==> src/rtl/cpu_pkg.sv <==
// Shared definitions for the 6502 interrupt path.
//   irq_state_e   : controller FSM states
//   CFG_*         : configuration register addresses
//   STAT_*        : bit positions inside the STATUS register
//   irq_vector()  : vector address of an IRQ source
package cpu_pkg;

   typedef enum logic [1:0] {
      IRQ_IDLE    = 2'd0,
      IRQ_REQ     = 2'd1,
      IRQ_SERVICE = 2'd2
   } irq_state_e;

   localparam logic [1:0] CFG_MASK    = 2'd0;
   localparam logic [1:0] CFG_MODE    = 2'd1;
   localparam logic [1:0] CFG_PENDING = 2'd2;
   localparam logic [1:0] CFG_STATUS  = 2'd3;

   localparam int STAT_ISR_NMI  = 7;
   localparam int STAT_ISR_IRQ  = 6;
   localparam int STAT_NMI_PEND = 5;
   localparam int STAT_ID_MSB   = 2;

   // Each vector table entry is a 16-bit pointer, hence the 2*id spacing.
   function automatic logic [15:0] irq_vector(input logic [15:0] base, input logic [2:0] id);
      return base + {12'd0, id, 1'b0};
   endfunction

endpackage

==> src/rtl/irq_controller_if.sv <==
// Bus between control_unit (master) and irq_controller (slave).
//   src_in/nmi_in       : raw interrupt lines
//   i_flag              : CPU I flag, blocks IRQ only
//   int_ack/eoi         : vector-fetch start and RTI pulses
//   cfg_we/addr/wdata   : configuration write port, cfg_rdata combinational read
//   irq_req/nmi_req     : requests to the CPU
//   vector_addr/int_id  : vector and source id of the current/serviced request
interface irq_controller_if #(
   parameter int NUM_SRC = 8
);
   logic [NUM_SRC-1:0] src_in;
   logic               nmi_in;
   logic               i_flag;
   logic               int_ack;
   logic               eoi;
   logic               cfg_we;
   logic [1:0]         cfg_addr;
   logic [7:0]         cfg_wdata;
   logic [7:0]         cfg_rdata;
   logic               irq_req;
   logic               nmi_req;
   logic [15:0]        vector_addr;
   logic [2:0]         int_id;

   modport master (
      output src_in, nmi_in, i_flag, int_ack, eoi, cfg_we, cfg_addr, cfg_wdata,
      input  cfg_rdata, irq_req, nmi_req, vector_addr, int_id
   );

   modport slave (
      input  src_in, nmi_in, i_flag, int_ack, eoi, cfg_we, cfg_addr, cfg_wdata,
      output cfg_rdata, irq_req, nmi_req, vector_addr, int_id
   );
endinterface

==> src/rtl/sync_edge_detect.sv <==
// Multi-flop synchroniser for one asynchronous line plus a rising-edge pulse.
//   clk, rst  : clock, asynchronous active-low reset
//   async_i   : raw asynchronous input
//   level_o   : synchronised level (last synchroniser stage)
//   rise_o    : one-cycle pulse when level_o goes 0 -> 1
module sync_edge_detect #(
   parameter int SYNC_STAGES = 2
) (
   input  logic clk,
   input  logic rst,
   input  logic async_i,
   output logic level_o,
   output logic rise_o
);

   logic [SYNC_STAGES-1:0] sync_q, sync_d;
   logic                   dly_q;

   assign sync_d = {sync_q[SYNC_STAGES-2:0], async_i};

   always_ff @(posedge clk or negedge rst) begin
      if (!rst) begin
         sync_q <= '0;
         dly_q  <= 1'b0;
      end else begin
         sync_q <= sync_d;
         dly_q  <= sync_q[SYNC_STAGES-1];
      end
   end

   assign level_o = sync_q[SYNC_STAGES-1];
   assign rise_o  = sync_q[SYNC_STAGES-1] & ~dly_q;

endmodule

==> src/rtl/irq_controller.sv <==
// Vectored interrupt controller for the 6502 core.
// Synchronises NUM_SRC IRQ lines and one NMI, latches edge/level requests,
// applies mask and fixed priority (id 0 highest) and hands one request at a
// time to control_unit, tracking in-service state until RTI (eoi).
//   clk  : system clock
//   rst  : asynchronous reset, active-low
//   bus  : irq_controller_if.slave (lines, handshake, config port, requests)
module irq_controller
   import cpu_pkg::*;
#(
   parameter int          NUM_SRC     = 8,
   parameter int          SYNC_STAGES = 2,
   parameter logic [15:0] VEC_BASE    = 16'hFFE0,
   parameter logic [15:0] NMI_VEC     = 16'hFFFA
) (
   input logic              clk,
   input logic              rst,
   irq_controller_if.slave  bus
);

   localparam int N = NUM_SRC;

   logic [N-1:0] src_lvl, src_rise;
   logic         nmi_lvl, nmi_rise;
   logic         unused_nmi_lvl;

   for (genvar g = 0; g < N; g++) begin : g_src_sync
      sync_edge_detect #(.SYNC_STAGES(SYNC_STAGES)) u_sync (
         .clk     (clk),
         .rst     (rst),
         .async_i (bus.src_in[g]),
         .level_o (src_lvl[g]),
         .rise_o  (src_rise[g])
      );
   end

   sync_edge_detect #(.SYNC_STAGES(SYNC_STAGES)) u_nmi_sync (
      .clk     (clk),
      .rst     (rst),
      .async_i (bus.nmi_in),
      .level_o (nmi_lvl),
      .rise_o  (nmi_rise)
   );

   // NMI is purely edge-triggered; its level is not needed.
   assign unused_nmi_lvl = nmi_lvl;

   // Configuration and request state
   logic [N-1:0] mask_q, mask_d;
   logic [N-1:0] mode_q, mode_d;
   logic [N-1:0] pend_q, pend_d;
   logic         nmi_pend_q, nmi_pend_d;

   // FSM state
   irq_state_e   state_q, state_d;
   logic         kind_nmi_q, kind_nmi_d;
   logic [2:0]   id_q, id_d;
   logic [15:0]  vec_q, vec_d;
   logic         isr_nmi_q, isr_nmi_d;
   logic         isr_irq_q, isr_irq_d;

   logic         ack_irq, ack_nmi;
   logic [N-1:0] wdata_n, w1c, eligible, id_onehot;
   logic         win_any, id_eligible;
   logic [2:0]   win_id;

   assign wdata_n  = bus.cfg_wdata[N-1:0];
   assign w1c      = (bus.cfg_we && bus.cfg_addr == CFG_PENDING) ? wdata_n : '0;
   assign eligible = pend_q & mask_q;

   always_comb begin
      for (int i = 0; i < N; i++) begin
         id_onehot[i] = (id_q == 3'(i));
      end
   end

   assign id_eligible = |(eligible & id_onehot);

   // Fixed priority: scan downwards so the lowest set index is left last.
   always_comb begin
      win_any = 1'b0;
      win_id  = 3'd0;
      for (int i = N - 1; i >= 0; i--) begin
         if (eligible[i]) begin
            win_any = 1'b1;
            win_id  = 3'(i);
         end
      end
   end

   // Config registers and pending latches.
   // Edge mode: a new edge beats a same-cycle W1C or ack clear.
   // Level mode: PENDING simply follows the synchronised line.
   always_comb begin
      mask_d = mask_q;
      mode_d = mode_q;
      if (bus.cfg_we && bus.cfg_addr == CFG_MASK) mask_d = wdata_n;
      if (bus.cfg_we && bus.cfg_addr == CFG_MODE) mode_d = wdata_n;

      for (int i = 0; i < N; i++) begin
         if (mode_q[i]) begin
            pend_d[i] = src_rise[i] |
                        (pend_q[i] & ~w1c[i] & ~(ack_irq & id_onehot[i]));
         end else begin
            pend_d[i] = src_lvl[i];
         end
      end

      nmi_pend_d = nmi_rise | (nmi_pend_q & ~ack_nmi);
   end

   // FSM next state
   always_comb begin
      state_d    = state_q;
      kind_nmi_d = kind_nmi_q;
      id_d       = id_q;
      vec_d      = vec_q;
      isr_nmi_d  = isr_nmi_q;
      isr_irq_d  = isr_irq_q;
      ack_irq    = 1'b0;
      ack_nmi    = 1'b0;

      case (state_q)
         IRQ_IDLE: begin
            if (nmi_pend_q) begin
               state_d    = IRQ_REQ;
               kind_nmi_d = 1'b1;
               vec_d      = NMI_VEC;
            end else if (win_any && !bus.i_flag && !isr_irq_q) begin
               state_d    = IRQ_REQ;
               kind_nmi_d = 1'b0;
               id_d       = win_id;
               vec_d      = irq_vector(VEC_BASE, win_id);
            end
         end

         IRQ_REQ: begin
            // Ack has priority: once seen, the request is committed.
            if (bus.int_ack) begin
               state_d = IRQ_SERVICE;
               if (kind_nmi_q) begin
                  isr_nmi_d = 1'b1;
                  ack_nmi   = 1'b1;
               end else begin
                  isr_irq_d = 1'b1;
                  ack_irq   = 1'b1;
               end
            end else if (!kind_nmi_q && (bus.i_flag || !id_eligible)) begin
               state_d = IRQ_IDLE;
            end
         end

         IRQ_SERVICE: begin
            // RTI retires the most recently entered level first.
            if (bus.eoi) begin
               if (isr_nmi_q) isr_nmi_d = 1'b0;
               else           isr_irq_d = 1'b0;
            end
            if (!isr_nmi_d && !isr_irq_d) begin
               state_d = IRQ_IDLE;
            end else if (nmi_pend_q && !isr_nmi_d) begin
               // NMI preempts a serviced IRQ; the IRQ id is kept in id_q.
               state_d    = IRQ_REQ;
               kind_nmi_d = 1'b1;
               vec_d      = NMI_VEC;
            end
         end

         default: state_d = IRQ_IDLE;
      endcase
   end

   always_ff @(posedge clk or negedge rst) begin
      if (!rst) begin
         mask_q     <= '0;
         mode_q     <= '0;
         pend_q     <= '0;
         nmi_pend_q <= 1'b0;
         state_q    <= IRQ_IDLE;
         kind_nmi_q <= 1'b0;
         id_q       <= 3'd0;
         vec_q      <= 16'd0;
         isr_nmi_q  <= 1'b0;
         isr_irq_q  <= 1'b0;
      end else begin
         mask_q     <= mask_d;
         mode_q     <= mode_d;
         pend_q     <= pend_d;
         nmi_pend_q <= nmi_pend_d;
         state_q    <= state_d;
         kind_nmi_q <= kind_nmi_d;
         id_q       <= id_d;
         vec_q      <= vec_d;
         isr_nmi_q  <= isr_nmi_d;
         isr_irq_q  <= isr_irq_d;
      end
   end

   assign bus.irq_req     = (state_q == IRQ_REQ) && !kind_nmi_q;
   assign bus.nmi_req     = (state_q == IRQ_REQ) &&  kind_nmi_q;
   assign bus.vector_addr = vec_q;
   assign bus.int_id      = id_q;

   always_comb begin
      logic [7:0] status;
      status                 = 8'd0;
      status[STAT_ISR_NMI]   = isr_nmi_q;
      status[STAT_ISR_IRQ]   = isr_irq_q;
      status[STAT_NMI_PEND]  = nmi_pend_q;
      status[STAT_ID_MSB:0]  = id_q;

      case (bus.cfg_addr)
         CFG_MASK:    bus.cfg_rdata = 8'(mask_q);
         CFG_MODE:    bus.cfg_rdata = 8'(mode_q);
         CFG_PENDING: bus.cfg_rdata = 8'(pend_q);
         default:     bus.cfg_rdata = status;
      endcase
   end

endmodule

==> src/flat_wrapper.sv <==
// flat-port wrapper written by rule: the top's interface ports become plain ports
module irq_controller_flat import cpu_pkg::*;
#(
   parameter int          NUM_SRC     = 8,
   parameter int          SYNC_STAGES = 2,
   parameter logic [15:0] VEC_BASE    = 16'hFFE0,
   parameter logic [15:0] NMI_VEC     = 16'hFFFA
)
  (clk, rst, bus_src_in, bus_nmi_in, bus_i_flag, bus_int_ack, bus_eoi, bus_cfg_we, bus_cfg_addr, bus_cfg_wdata, bus_cfg_rdata, bus_irq_req, bus_nmi_req, bus_vector_addr, bus_int_id);
  irq_controller_if #(.NUM_SRC(NUM_SRC)) bus_i ();
  input logic clk;
  input logic rst;
  input wire logic [$bits(bus_i.src_in)-1:0] bus_src_in;
  input wire logic [$bits(bus_i.nmi_in)-1:0] bus_nmi_in;
  input wire logic [$bits(bus_i.i_flag)-1:0] bus_i_flag;
  input wire logic [$bits(bus_i.int_ack)-1:0] bus_int_ack;
  input wire logic [$bits(bus_i.eoi)-1:0] bus_eoi;
  input wire logic [$bits(bus_i.cfg_we)-1:0] bus_cfg_we;
  input wire logic [$bits(bus_i.cfg_addr)-1:0] bus_cfg_addr;
  input wire logic [$bits(bus_i.cfg_wdata)-1:0] bus_cfg_wdata;
  output wire logic [$bits(bus_i.cfg_rdata)-1:0] bus_cfg_rdata;
  output wire logic [$bits(bus_i.irq_req)-1:0] bus_irq_req;
  output wire logic [$bits(bus_i.nmi_req)-1:0] bus_nmi_req;
  output wire logic [$bits(bus_i.vector_addr)-1:0] bus_vector_addr;
  output wire logic [$bits(bus_i.int_id)-1:0] bus_int_id;
  assign bus_i.src_in = bus_src_in;
  assign bus_i.nmi_in = bus_nmi_in;
  assign bus_i.i_flag = bus_i_flag;
  assign bus_i.int_ack = bus_int_ack;
  assign bus_i.eoi = bus_eoi;
  assign bus_i.cfg_we = bus_cfg_we;
  assign bus_i.cfg_addr = bus_cfg_addr;
  assign bus_i.cfg_wdata = bus_cfg_wdata;
  assign bus_cfg_rdata = bus_i.cfg_rdata;
  assign bus_irq_req = bus_i.irq_req;
  assign bus_nmi_req = bus_i.nmi_req;
  assign bus_vector_addr = bus_i.vector_addr;
  assign bus_int_id = bus_i.int_id;
  irq_controller #(.NUM_SRC(NUM_SRC), .SYNC_STAGES(SYNC_STAGES), .VEC_BASE(VEC_BASE), .NMI_VEC(NMI_VEC)) u_core (.clk(clk), .rst(rst), .bus(bus_i));
endmodule
==> config.mk <==
export PLATFORM = asap7
export DESIGN_NAME = irq_controller_flat
export DESIGN_NICKNAME = d
export VERILOG_FILES = /design/src/rtl/cpu_pkg.sv /design/src/rtl/irq_controller_if.sv /design/src/rtl/sync_edge_detect.sv /design/src/rtl/irq_controller.sv /design/src/flat_wrapper.sv
export SDC_FILE = /design/constraint.sdc
export NUM_CORES = 1
export LEC_CHECK = 0
export ABC_CLOCK_PERIOD_IN_PS = 240
export BUFFER_PORTS_ARGS = -buffer_cell BUFx4_ASAP7_75t_R
export CORE_AREA = 1.5 1.5 10.5 10.7
export CORNER = BC
export CTS_BUF_LIST = BUFx8_ASAP7_75t_R
export DETAILED_ROUTE_END_ITERATION = 10
export DIE_AREA = 0 0 12 12.2
export GPL_TIMING_DRIVEN = 1
export PLACE_DENSITY = 0.92
export SLEW_MARGIN = 20
export SYNTH_ARGS = -nofsm -noshare
export SYNTH_HDL_FRONTEND = slang
export SYNTH_SLANG_ARGS = --single-unit
==> constraint.sdc <==
# times in ps, capacitances in fF
create_clock -name clk -period 240 [get_ports clk]
set_clock_uncertainty 10 [all_clocks]
set_input_delay 48 -clock clk [delete_from_list [all_inputs] [get_ports clk]]
set_output_delay 48 -clock clk [all_outputs]
set_load 2 [all_outputs]
==> results of run 1 <==
## cell families (layout without fill, tap and decap cells)
kind of cell | Yosys count | count (layout) | share of synthesized area, %
flip-flops | 64 | 64 | 52.5
adder cells (fa/ha/maj) | 2 | 2 | 0.568
AND/OR/NAND/NOR | 88 | 88 | 17.2
buffers and inverters | 68 | 128 | 8.20
other | 2 | 65 | 0.189
AO/OA/AOI/OAI | 91 | 91 | 21.3
## through the flow
step           util (%)  cell area (µm²)  instances
2_1_floorplan         -             49.0        378
3_3_place_gp       69.0             55.1        481
3_5_place_dp       69.0             55.1        481
4_1_cts            71.7             57.2        497
5_1_grt            72.3             57.8        504
6_report           72.3             57.8        504
## final cells by class
cell class                 count  area (µm²)  area share, %
tap                           66        1.92           3.33
inverter                      45        1.98           3.43
sequential                    64        24.3           42.0
timing repair buffer          67        6.53           11.3
clock buffer                   9        1.57           2.73
tie                           65        2.84           4.92
multi-input combinational    181        18.1           31.3
clock inverter                 7       0.569          0.984
## routing by layer
layer / routed length (µm) / up-vias
M4: 114 / 43
M6: 0 / 0
M5: 33 / 0
M3: 451 / 260
M2: 307 / 1730
M7: 0 / -
M1: - / 1213
## worst register-to-register path, delay by kind of cell (launching register included)
kind | cells | stage delay (ps)
and+or+nand+nor | 3 | 78
DFF | 1 | 55
AOI/OAI and AO/OA | 2 | 53
## flip-flops by register name (all words and copies together) (netlist names), 2 cells and up
signal / flops
u_core.g_src_sync.u_sync.sync_q: 16
u_core.mode_q: 8
u_core.g_src_sync.u_sync.dly_q: 8
u_core.pend_q: 8
u_core.state_q: 2
u_core.bus.vector_addr: 4
u_core.bus.int_id: 3
u_core.u_nmi_sync.sync_q: 2
u_core.mask_q: 8
## cells in the mapped netlist, types with 2 or more instances
cell | number | area, µm²
OA22x2 | 2 | 0.292
OA21x2 | 10 | 1.02
OA211x2 | 9 | 1.05
OR2x2 | 13 | 1.14
MAJx2 | 2 | 0.262
OAI21x1 | 16 | 1.87
OR3x1 | 7 | 0.612
DFFASRHQNx1 | 64 | 24.3
OAI22x1 | 7 | 1.02
BUFx3 | 4 | 0.350
AO21x1 | 36 | 3.15
NOR2x1 | 20 | 1.75
INVx1 | 44 | 1.92
AOI21x1 | 4 | 0.467
OR5x1 | 3 | 0.350
BUFx2 | 18 | 1.31
AND3x1 | 14 | 1.22
AO221x1 | 4 | 0.583
OR4x1 | 3 | 0.306
NAND2x1 | 17 | 1.49
AND2x2 | 8 | 0.700
## power by group
group | internal (W) | leakage, nW | total (W) | switching, W
registers | 0.000436 | 7.60 | 0.000517 | 0.0000812
clock network | 0.000185 | 1.78 | 0.000351 | 0.000166
logic | 0.000269 | 19.0 | 0.000540 | 0.000270
## path summary, 6_finish.rpt
path	end	from	cells after the start	slack, ps
worst max-delay path	bus_cfg_rdata[7]	u_core.pend_q[7]	5	7
worst min-delay path	u_core.g_src_sync[2].u_sync.sync_q[0]	bus_src_in[2]	1	2
worst max register to register	u_core.bus.vector_addr[1]	u_core.mask_q[4]	5	32
worst min register to register	u_core.g_src_sync[7].u_sync.sync_q[1]	u_core.g_src_sync[7].u_sync.sync_q[0]	1	20
max in group asynchronous	u_core.mask_q[5]	rst	1	169
min in group asynchronous	u_core.state_q[0]	rst	1	15
## timing repair
action                                  in CTS  in global routing
setup buffers                                0                  1
hold buffers                                 0                  6
endpoints found under the setup margin       0                  1
endpoints found under the hold margin        0                  6
==> impl_results.md, run 1 <==
- Detailed Place HPWL: 693 µm
- M4 Usage GRT: 2.55%
- Worst setup EP type: primary output
- Fillers: 373
- GR Layer Usage M2: 15.9%
- Largest net degree at the start of global routing: 65
- Share of layout cells above drive strength 1: 29.7%
- Setup ws final: 7.15 ps
- Synth Register Bits: 64
- Clock Latency Late Sink: 41 ps
- Row Count: 33
- Headroom to the max-slew limit: 60.5%
- GR Overflow Total: 0
- Num ports: 54
- Antenna Cells: 0
- Syn Std Cell Area: 46.2 µm²
- Mean Syn Cell Area: 0.147 µm²
- Max Cap Viol: 0
- Vias in the first global route: 3040
- Setup crit start kind: register
- Synth Instances: 315
- Gpl congestion: 0.604
- Die area: 146 µm²
- Clock buffer count from CTS: 9
- Worst-path clk slew: 12 ps
- Unique cell type count in the Yosys netlist: 31
- Max Clk Rate: 4290 MHz
- Yosys warnings: 1
- Initial drt markers: 106
- Core box area: 79.9 µm²
- Count of input and output buffers: 52
- Routed wire length: 906 µm
- Worst path bufs/invs: 2
- Detailed Routing Iterations Pass 1: 4
- Area Growth Syn to Fin: 25.0%
- Initial core utilization: 57.9%
- Setup violators final: 0
- Total Power: 0.00141 W
- Wire per inst: 1.80 µm
- Setup_tns: 0 ps
- Die X: 12 µm
- CP max-delay cell: DFFASRHQNx1
- Critical Path, Cell by Cell: BUFx3, NAND2x1, OA211x2, AO21x1, BUFx4
- Status: finished clean
- Sequential share of the synthesized area: 52.5%
- Routed vias/inst: 6.44
- Placement Setup Slack: 14.0 ps
- Max stage delay on crit path: 43 ps
- VDD IR max: 7.23 mV
- GRT Util Overall: 7.59%
- Pwr dens: 24400 nW/µm²
- Hold slack: 1.62 ps
- CP arrival: 175 ps
- Root Buffer: BUFx8
- Period utilization: 97.0%
- Tightest Pin Transition: 126 ps
- Number of gates resized after cts: 0
- CTS Buffer Depth: 2
- M3 Use GR: 16.0%
- Delay-heaviest family, CP: compound AO/OA/AOI/OAI gates
- Final slew viol count: 0
- Final antenna-violating net count: 0
- Top FF cell, synth: DFFASRHQNx1
- Min Clock Period, post-route: 233 ps
- Critical path type: reg -> out
- Post-synth ARST share: 100%
- Die H: 12.2 µm
- Total clock sinks: 64
- TritonCTS clock tree: done
- Worst endpoint required time: 182 ps
- P_leak: 28.3 nW
- Layer with the highest usage: M3
- RSZ-0062 raised after global routing: no
- Final hold vios: 0
- Final nets: 458
- First-pass GRT wire length: 1.45 mm
- Clock H-tree levels: 3
- Most frequent cells in the layout: 64 x DFFASRHQNx1, 64 x TIEHIx1, 52 x BUFx4, 44 x INVx1, 36 x AO21x1
- Tightest Hold Check Type: in -> reg
- Vias: 3246
- # DRC: 0
- CP Max Fanout: 5
Note: power is estimated with default switching activity, not from simulation.
==> run 2: changes to the inputs <==
--- a/config.mk
+++ b/config.mk
@@ -14,5 +14,5 @@
 export DIE_AREA = 0 0 12 12.2
 export GPL_TIMING_DRIVEN = 1
-export PLACE_DENSITY = 0.92
+export PLACE_DENSITY_LB_ADDON = 0.1
 export SLEW_MARGIN = 20
 export SYNTH_ARGS = -nofsm -noshare
==> constraint.sdc (replaced) <==
# times in ps, capacitances in fF
create_clock -name clk -period 240 [get_ports clk]
set_clock_uncertainty 10 [all_clocks]
set_input_delay 0 -clock clk [delete_from_list [all_inputs] [get_ports clk]]
set_output_delay 0 -clock clk [all_outputs]
set_load 2 [all_outputs]
==> impl_results.md, run 2 (synthesized netlist as in run 1, its figures left out) <==
- Status: finished clean (unchanged)
- Count of input and output buffers: 52 (unchanged)
- Most frequent cells in the layout: 75 x BUFx2, 64 x DFFASRHQNx1, 64 x TIEHIx1, 52 x BUFx4, 47 x INVx1 (was 64 x DFFASRHQNx1, 64 x TIEHIx1, 52 x BUFx4, 44 x INVx1, 36 x AO21x1)
- Initial drt markers: 73 (was 106)
- Post-CTS Setup Repair Bufs: 0 (unchanged)
- Worst r2r src: u_core.mask_q[4] (unchanged)
- CP max-delay cell: DFFASRHQNx1 (unchanged)
- CP arrival: 222 ps (was 175 ps)
- Die H: 12.2 µm (unchanged)
- Setup violators final: 0 (unchanged)
- Wire length on M3: 511 µm (was 451 µm)
- Detailed Place HPWL: 677 µm (was 693 µm)
- Row Count: 33 (unchanged)
- Placed Instances: 475 (was 481)
- Antenna Cells: 0 (unchanged)
- M4 wire len: 115 µm (was 114 µm)
- Setup crit start kind: register (unchanged)
- Total Power: 0.00140 W (was 0.00141 W)
- Share of layout cells above drive strength 1: 37.8% (was 29.7%)
- Number of gates resized after cts: 0 (unchanged)
- Final hold vios: 0 (unchanged)
- M3 Use GR: 18.4% (was 16.0%)
- Pwr dens: 22600 nW/µm² (was 24400 nW/µm²)
- Final slew viol count: 0 (unchanged)
- Die area: 146 µm² (unchanged)
- Num ports: 54 (unchanged)
- Max stage delay on crit path: 54 ps (was 43 ps)
- Critical path type: reg -> reg (was reg -> out)
- Gpl congestion: 0.583 (was 0.604)
- CTS Buffer Depth: 2 (unchanged)
- Final antenna-violating net count: 0 (unchanged)
- Routed vias/inst: 6.28 (was 6.44)
- Headroom to the max-slew limit: 29.7% (was 60.5%)
- Crit path from: u_core.mask_q[4] (was u_core.pend_q[7])
- Largest net degree at the start of global routing: 65 (unchanged)
- GRT Util Overall: 8.66% (was 7.59%)
- First-pass GRT wire length: 1.66 mm (was 1.45 mm)
- Hold-fix buffers at CTS: 75 (was 0)
- Fillers: 399 (was 373)
- Min Clock Period, post-route: 207 ps (was 233 ps)
- Most flops, register: u_core.g_src_sync.u_sync.sync_q (unchanged)
- Final nets: 520 (was 458)
- Vias: 3555 (was 3246)
- Max Cap Viol: 0 (unchanged)
- Setup_tns: 0 ps (unchanged)
- Worst endpoint required time: 255 ps (was 182 ps)
- Root Buffer: BUFx8 (unchanged)
- Tightest Pin Transition: 225 ps (was 126 ps)
- Die X: 12 µm (unchanged)
- Area Growth Syn to Fin: 34.1% (was 25.0%)
- Clock H-tree levels: 3 (unchanged)
- Core box area: 79.9 µm² (unchanged)
- # DRC: 0 (unchanged)
- Initial core utilization: 57.9% (unchanged)
- TritonCTS clock tree: done (unchanged)
- Wire per inst: 1.75 µm (was 1.80 µm)
- CP Max Fanout: 6 (was 5)
- Layer with the highest usage: M3 (unchanged)
- Area of the multi-input gates: 18.1 µm² (unchanged)
- Max reg flops: 16 (unchanged)
- Delay-heaviest family, CP: simple AND/OR/NAND/NOR gates (was compound AO/OA/AOI/OAI gates)
- Final Non-Filler Cells: 566 (was 504)
- Routed wire length: 991 µm (was 906 µm)
- Critical Path, Cell by Cell: NOR2x1, OR5x1, OA211x2, NAND2x1, OA22x2 (was BUFx3, NAND2x1, OA211x2, AO21x1, BUFx4)
- Tightest Hold Check Type: in -> reg (unchanged)
- Hold_sp: bus_nmi_in (was bus_src_in[2])
- Clock Latency Late Sink: 40 ps (was 41 ps)
- GR Overflow Total: 0 (unchanged)
- Period utilization: 86.1% (was 97.0%)
- Worst-path clk slew: 12 ps (about the same)
- Total clock sinks: 64 (unchanged)
- Vias in the first global route: 3424 (was 3040)
- VDD IR max: 6.61 mV (was 7.23 mV)
- Clock buffer count from CTS: 9 (unchanged)
- Worst path bufs/invs: 0 (was 2)
- Detailed Routing Iterations Pass 1: 4 (unchanged)
- GR Layer Usage M2: 18.4% (was 15.9%)
- Most common cell after layout, fill and taps aside: BUFx2
- Max Clk Rate: 4840 MHz (was 4290 MHz)
- Worst setup EP type: register (was primary output)
- M2 WL: 330 µm (was 307 µm)
- RSZ-0062 raised after global routing: no (unchanged)
- P_leak: 30.6 nW (was 28.3 nW)
- M4 Usage GRT: 2.53% (was 2.55%)
- Storage element area: 24.3 µm² (unchanged)
[run 2: cell types whose count changed in the layout (fill, tap and decap cells not counted), sizes merged]
| cell | previous run | this run |
|---|---|---|
| BUF | 76 | 138 |
[run 2: final cells by class]
cell class / count / area share [%]
inverters: 45 / 3.20
tie cells: 65 / 4.59
flip-flops and latches: 64 / 39.1
well taps: 66 / 3.10
multi-input cells: 181 / 29.2
clock inverters: 7 / 0.611
clock buffers: 9 / 2.54
repair buffers: 129 / 17.7
[run 2: report_power, final]
part	internal, W	total, W	leakage, nW	switching [W]
sequential	0.000437	0.000534	7.60	0.0000971
clock	0.000178	0.000326	1.57	0.000149
combinational	0.000286	0.000544	21.4	0.000257
total	0.000901	0.00140	30.6	0.000503
[run 2: routing by layer]
layer | share of wire, % | vias to the layer above
M7 | 0 | -
M6 | 0 | 0
M5 | 3.3 | 0
M4 | 12 | 36
M3 | 52 | 263
M2 | 33 | 1919
M1 | - | 1337
[run 2: path summary, 6_finish.rpt]
| kind | end | slack (ps) | cells after the start |
|---|---|---|---|
| worst max-delay path | u_core.bus.vector_addr[1] | 33 | 5 |
| worst min-delay path | u_core.u_nmi_sync.sync_q[0] | 1 | 5 |
| worst max register to register | u_core.bus.vector_addr[1] | 33 | 5 |
| worst min register to register | u_core.g_src_sync[6].u_sync.sync_q[1] | 21 | 1 |
| max in group asynchronous | u_core.bus.int_id[1] | 152 | 3 |
| min in group asynchronous | u_core.g_src_sync[0].u_sync.sync_q[0] | 13 | 3 |
[run 2: tightest hold or removal path, stage by stage]
cell and delay [ps]:
BUFx2 11, BUFx2 12, BUFx2 12, BUFx4 17, BUFx2 13
[run 2: per-stage QoR]
stage          util, %  hold slack [ps]  instance area, µm²  setup slack [ps]
6_report          77.6             1.48                62.0              33.3
5_1_grt           77.6            0.553                62.0              30.0
4_1_cts           77.6            0.609                62.0              34.8
3_5_place_dp      68.3            -3.70                54.6              36.2
3_3_place_gp      68.3            -3.75                54.6              39.9
2_1_floorplan        -            -26.9                49.0              39.7
==> run 3: changes to the inputs <==
Settings changed: BUFFER_PORTS_ARGS -buffer_cell BUFx4_ASAP7_75t_R to not set, CORE_AREA 1.5 1.5 10.5 10.7 to 1.5 1.5 10.3 10.5, DIE_AREA 0 0 12 12.2 to 0 0 11.8 12, DONT_BUFFER_PORTS set to 1.
==> impl_results.md, run 3 (synthesized netlist as in run 1, its figures left out) <==
- Status: finished clean (unchanged)
- Core box area: 75.6 µm² (was 79.9 µm²)
- R2R Setup Slk: 31 ps (was 33 ps)
- Post-Layout Inst Area: 59.8 µm² (was 62.0 µm²)
- Core Util, Final: 79.1% (was 77.6%)
- Die area: 142 µm² (was 146 µm²)
- Max reg flops: 16 (unchanged)
- Most common cell after layout, fill and taps aside: BUFx2 (unchanged)
- First-pass GRT wire length: 1.62 mm (was 1.66 mm)
- Count of input and output buffers: 0 (was 52)
- Root Buffer: BUFx8 (unchanged)
- VDD IR max: 6.05 mV (was 6.61 mV)
- Setup ws final: 31.4 ps (was 33.3 ps)
- Worst path bufs/invs: 1 (was 0)
- Critical path type: reg -> reg (unchanged)
- CP arrival: 234 ps (was 222 ps)
- Worst setup EP type: register (unchanged)
- Max Clk Rate: 4790 MHz (was 4840 MHz)
- Clock buffer count from CTS: 9 (unchanged)
- Clock H-tree levels: 3 (unchanged)
- Worst-path clk slew: 11 ps (was 12 ps)
- Die X: 11.8 µm (was 12 µm)
- Setup crit start kind: register (unchanged)
- Period utilization: 86.9% (was 86.1%)
- CP Max Fanout: 6 (unchanged)
- RSZ-0062 raised after global routing: no (unchanged)
- Final antenna-violating net count: 0 (unchanged)
- GRT Util Overall: 8.96% (was 8.66%)
- Share of layout cells above drive strength 1: 36.9% (was 37.8%)
- Most flops, register: u_core.g_src_sync.u_sync.sync_q (unchanged)
- Clock Latency Late Sink: 40 ps (about the same)
- Max stage delay on crit path: 57 ps (was 54 ps)
- Routed vias/inst: 6.42 (was 6.28)
- Row Count: 32 (was 33)
- Die H: 12 µm (was 12.2 µm)
- GR Overflow Total: 0 (unchanged)
- Min Clock Period, post-route: 209 ps (was 207 ps)
- Final slew viol count: 0 (unchanged)
- Number of gates resized after cts: 0 (unchanged)
- Tightest Hold Check Type: in -> reg (unchanged)
- Final nets: 512 (was 520)
- P_leak: 27.3 nW (was 30.6 nW)
- Wire per inst: 1.85 µm (was 1.75 µm)
- Post-CTS Setup Repair Bufs: 0 (unchanged)
- Num ports: 54 (unchanged)
- Post-DP Area: 49.3 µm² (was 54.6 µm²)
- Vias in the first global route: 3356 (was 3424)
- Total clock sinks: 64 (unchanged)
- CP max-delay cell: DFFASRHQNx1 (unchanged)
- Area Growth Syn to Fin: 29.4% (was 34.1%)
- # DRC: 0 (unchanged)
- TritonCTS clock tree: done (unchanged)
- Initial drt markers: 89 (was 73)
- Antenna Cells: 0 (unchanged)
- Detailed Place HPWL: 660 µm (was 677 µm)
- Routed wire length: 1.03 mm (was 991 µm)
- Worst endpoint required time: 266 ps (was 255 ps)
- Setup violators final: 0 (unchanged)
- Delay-heaviest family, CP: compound AO/OA/AOI/OAI gates (was simple AND/OR/NAND/NOR gates)
- Placed Instances: 422 (was 475)
- Tightest Pin Transition: 219 ps (was 225 ps)
- Initial core utilization: 61.1% (was 57.9%)
- Gpl congestion: 0.577 (was 0.583)
- Critical Path, Cell by Cell: OAI22x1, OR5x1, OA211x2, OA21x2, AO221x2, BUFx2 (was NOR2x1, OR5x1, OA211x2, NAND2x1, OA22x2)
- Final Non-Filler Cells: 555 (was 566)
- Setup_tns: 0 ps (unchanged)
- Largest net degree at the start of global routing: 65 (unchanged)
- Most frequent cells in the layout: 118 x BUFx2, 64 x DFFASRHQNx1, 64 x TIEHIx1, 46 x INVx1, 36 x AO21x1 (was 75 x BUFx2, 64 x DFFASRHQNx1, 64 x TIEHIx1, 52 x BUFx4, 47 x INVx1)
- Placement Setup Slack: 37.6 ps (was 36.2 ps)
- Pwr dens: 23000 nW/µm² (was 22600 nW/µm²)
- Detailed Routing Iterations Pass 1: 6 (was 4)
- Final hold vios: 0 (unchanged)
- CTS Buffer Depth: 2 (unchanged)
- Max Cap Viol: 0 (unchanged)
- Headroom to the max-slew limit: 31.7% (was 29.7%)
- Vias: 3564 (was 3555)
## run 3: changes by cell type in the layout (fill, tap and decap cells not counted), sizes merged
cell  previous run  this run
BUF            138       130
INV             52        51
## run 3: power breakdown
| group | total, W | switching, W | internal [W] | leakage, nW |
|---|---|---|---|---|
| combinational | 0.000522 | 0.000265 | 0.000256 | 18.2 |
| clock | 0.000327 | 0.000150 | 0.000177 | 1.57 |
| sequential | 0.000526 | 0.0000895 | 0.000437 | 7.60 |
## run 3: final cells by class
cell class              instances  area, µm²
clock buffers                   9       1.57
tie cells                      65       2.84
well taps                      64       1.87
flip-flops and latches         64       24.3
repair buffers                121       8.86
inverters                      45       1.98
clock inverters                 6      0.350
multi-input cells             181       18.1
fillers                       341       15.8
## run 3: worst paths after layout
kind | from | end | cells past startpoint
hold / removal | bus_cfg_addr[1] | u_core.mask_q[7] | 3
hold reg to reg | u_core.u_nmi_sync.sync_q[0] | u_core.u_nmi_sync.sync_q[1] | 1
setup / recovery | u_core.pend_q[7] | u_core.state_q[0] | 6
max in group asynchronous | rst | u_core.g_src_sync[7].u_sync.sync_q[1] | 2
setup reg to reg | u_core.pend_q[7] | u_core.state_q[0] | 6
min in group asynchronous | rst | u_core.g_src_sync[6].u_sync.sync_q[0] | 2
## run 3: worst reg2reg max path: cells and delay by family, from the launching register on
kind                   cells  stage delay, ps
and+or+nand+nor            1              34
DFF                        1              57
AOI/OAI and AO/OA          4              91
buffers and inverters      1              13
## run 3: stage by stage
step                total power [W]  hold slack, ps
finish                      0.00138           0.587
global route                0.00142           0.234
CTS                         0.00136           -27.7
detailed placement         0.000963           -25.0
global placement           0.000959           -24.2
floorplan                  0.000929           -26.9
## run 3: repair_timing
item | 4_1_cts | 5_1_grt
setup endpoints to repair | 0 | 0
hold endpoints to repair | 107 | 5
hold buffers | 103 | 15
## run 3: per-layer routing
metal / part of all wire [%] / GRT usage [%] / wire length, µm / vias to the layer above
M6: 0 / 0 / 0 / 0
M5: 4.3 / 3.22 / 44 / 0
M1: - / - / - / 1320
M4: 12 / 3.05 / 124 / 43
M3: 53 / 19.0 / 541 / 274
M2: 31 / 18.5 / 317 / 1927
M7: 0 / 0 / 0 / -
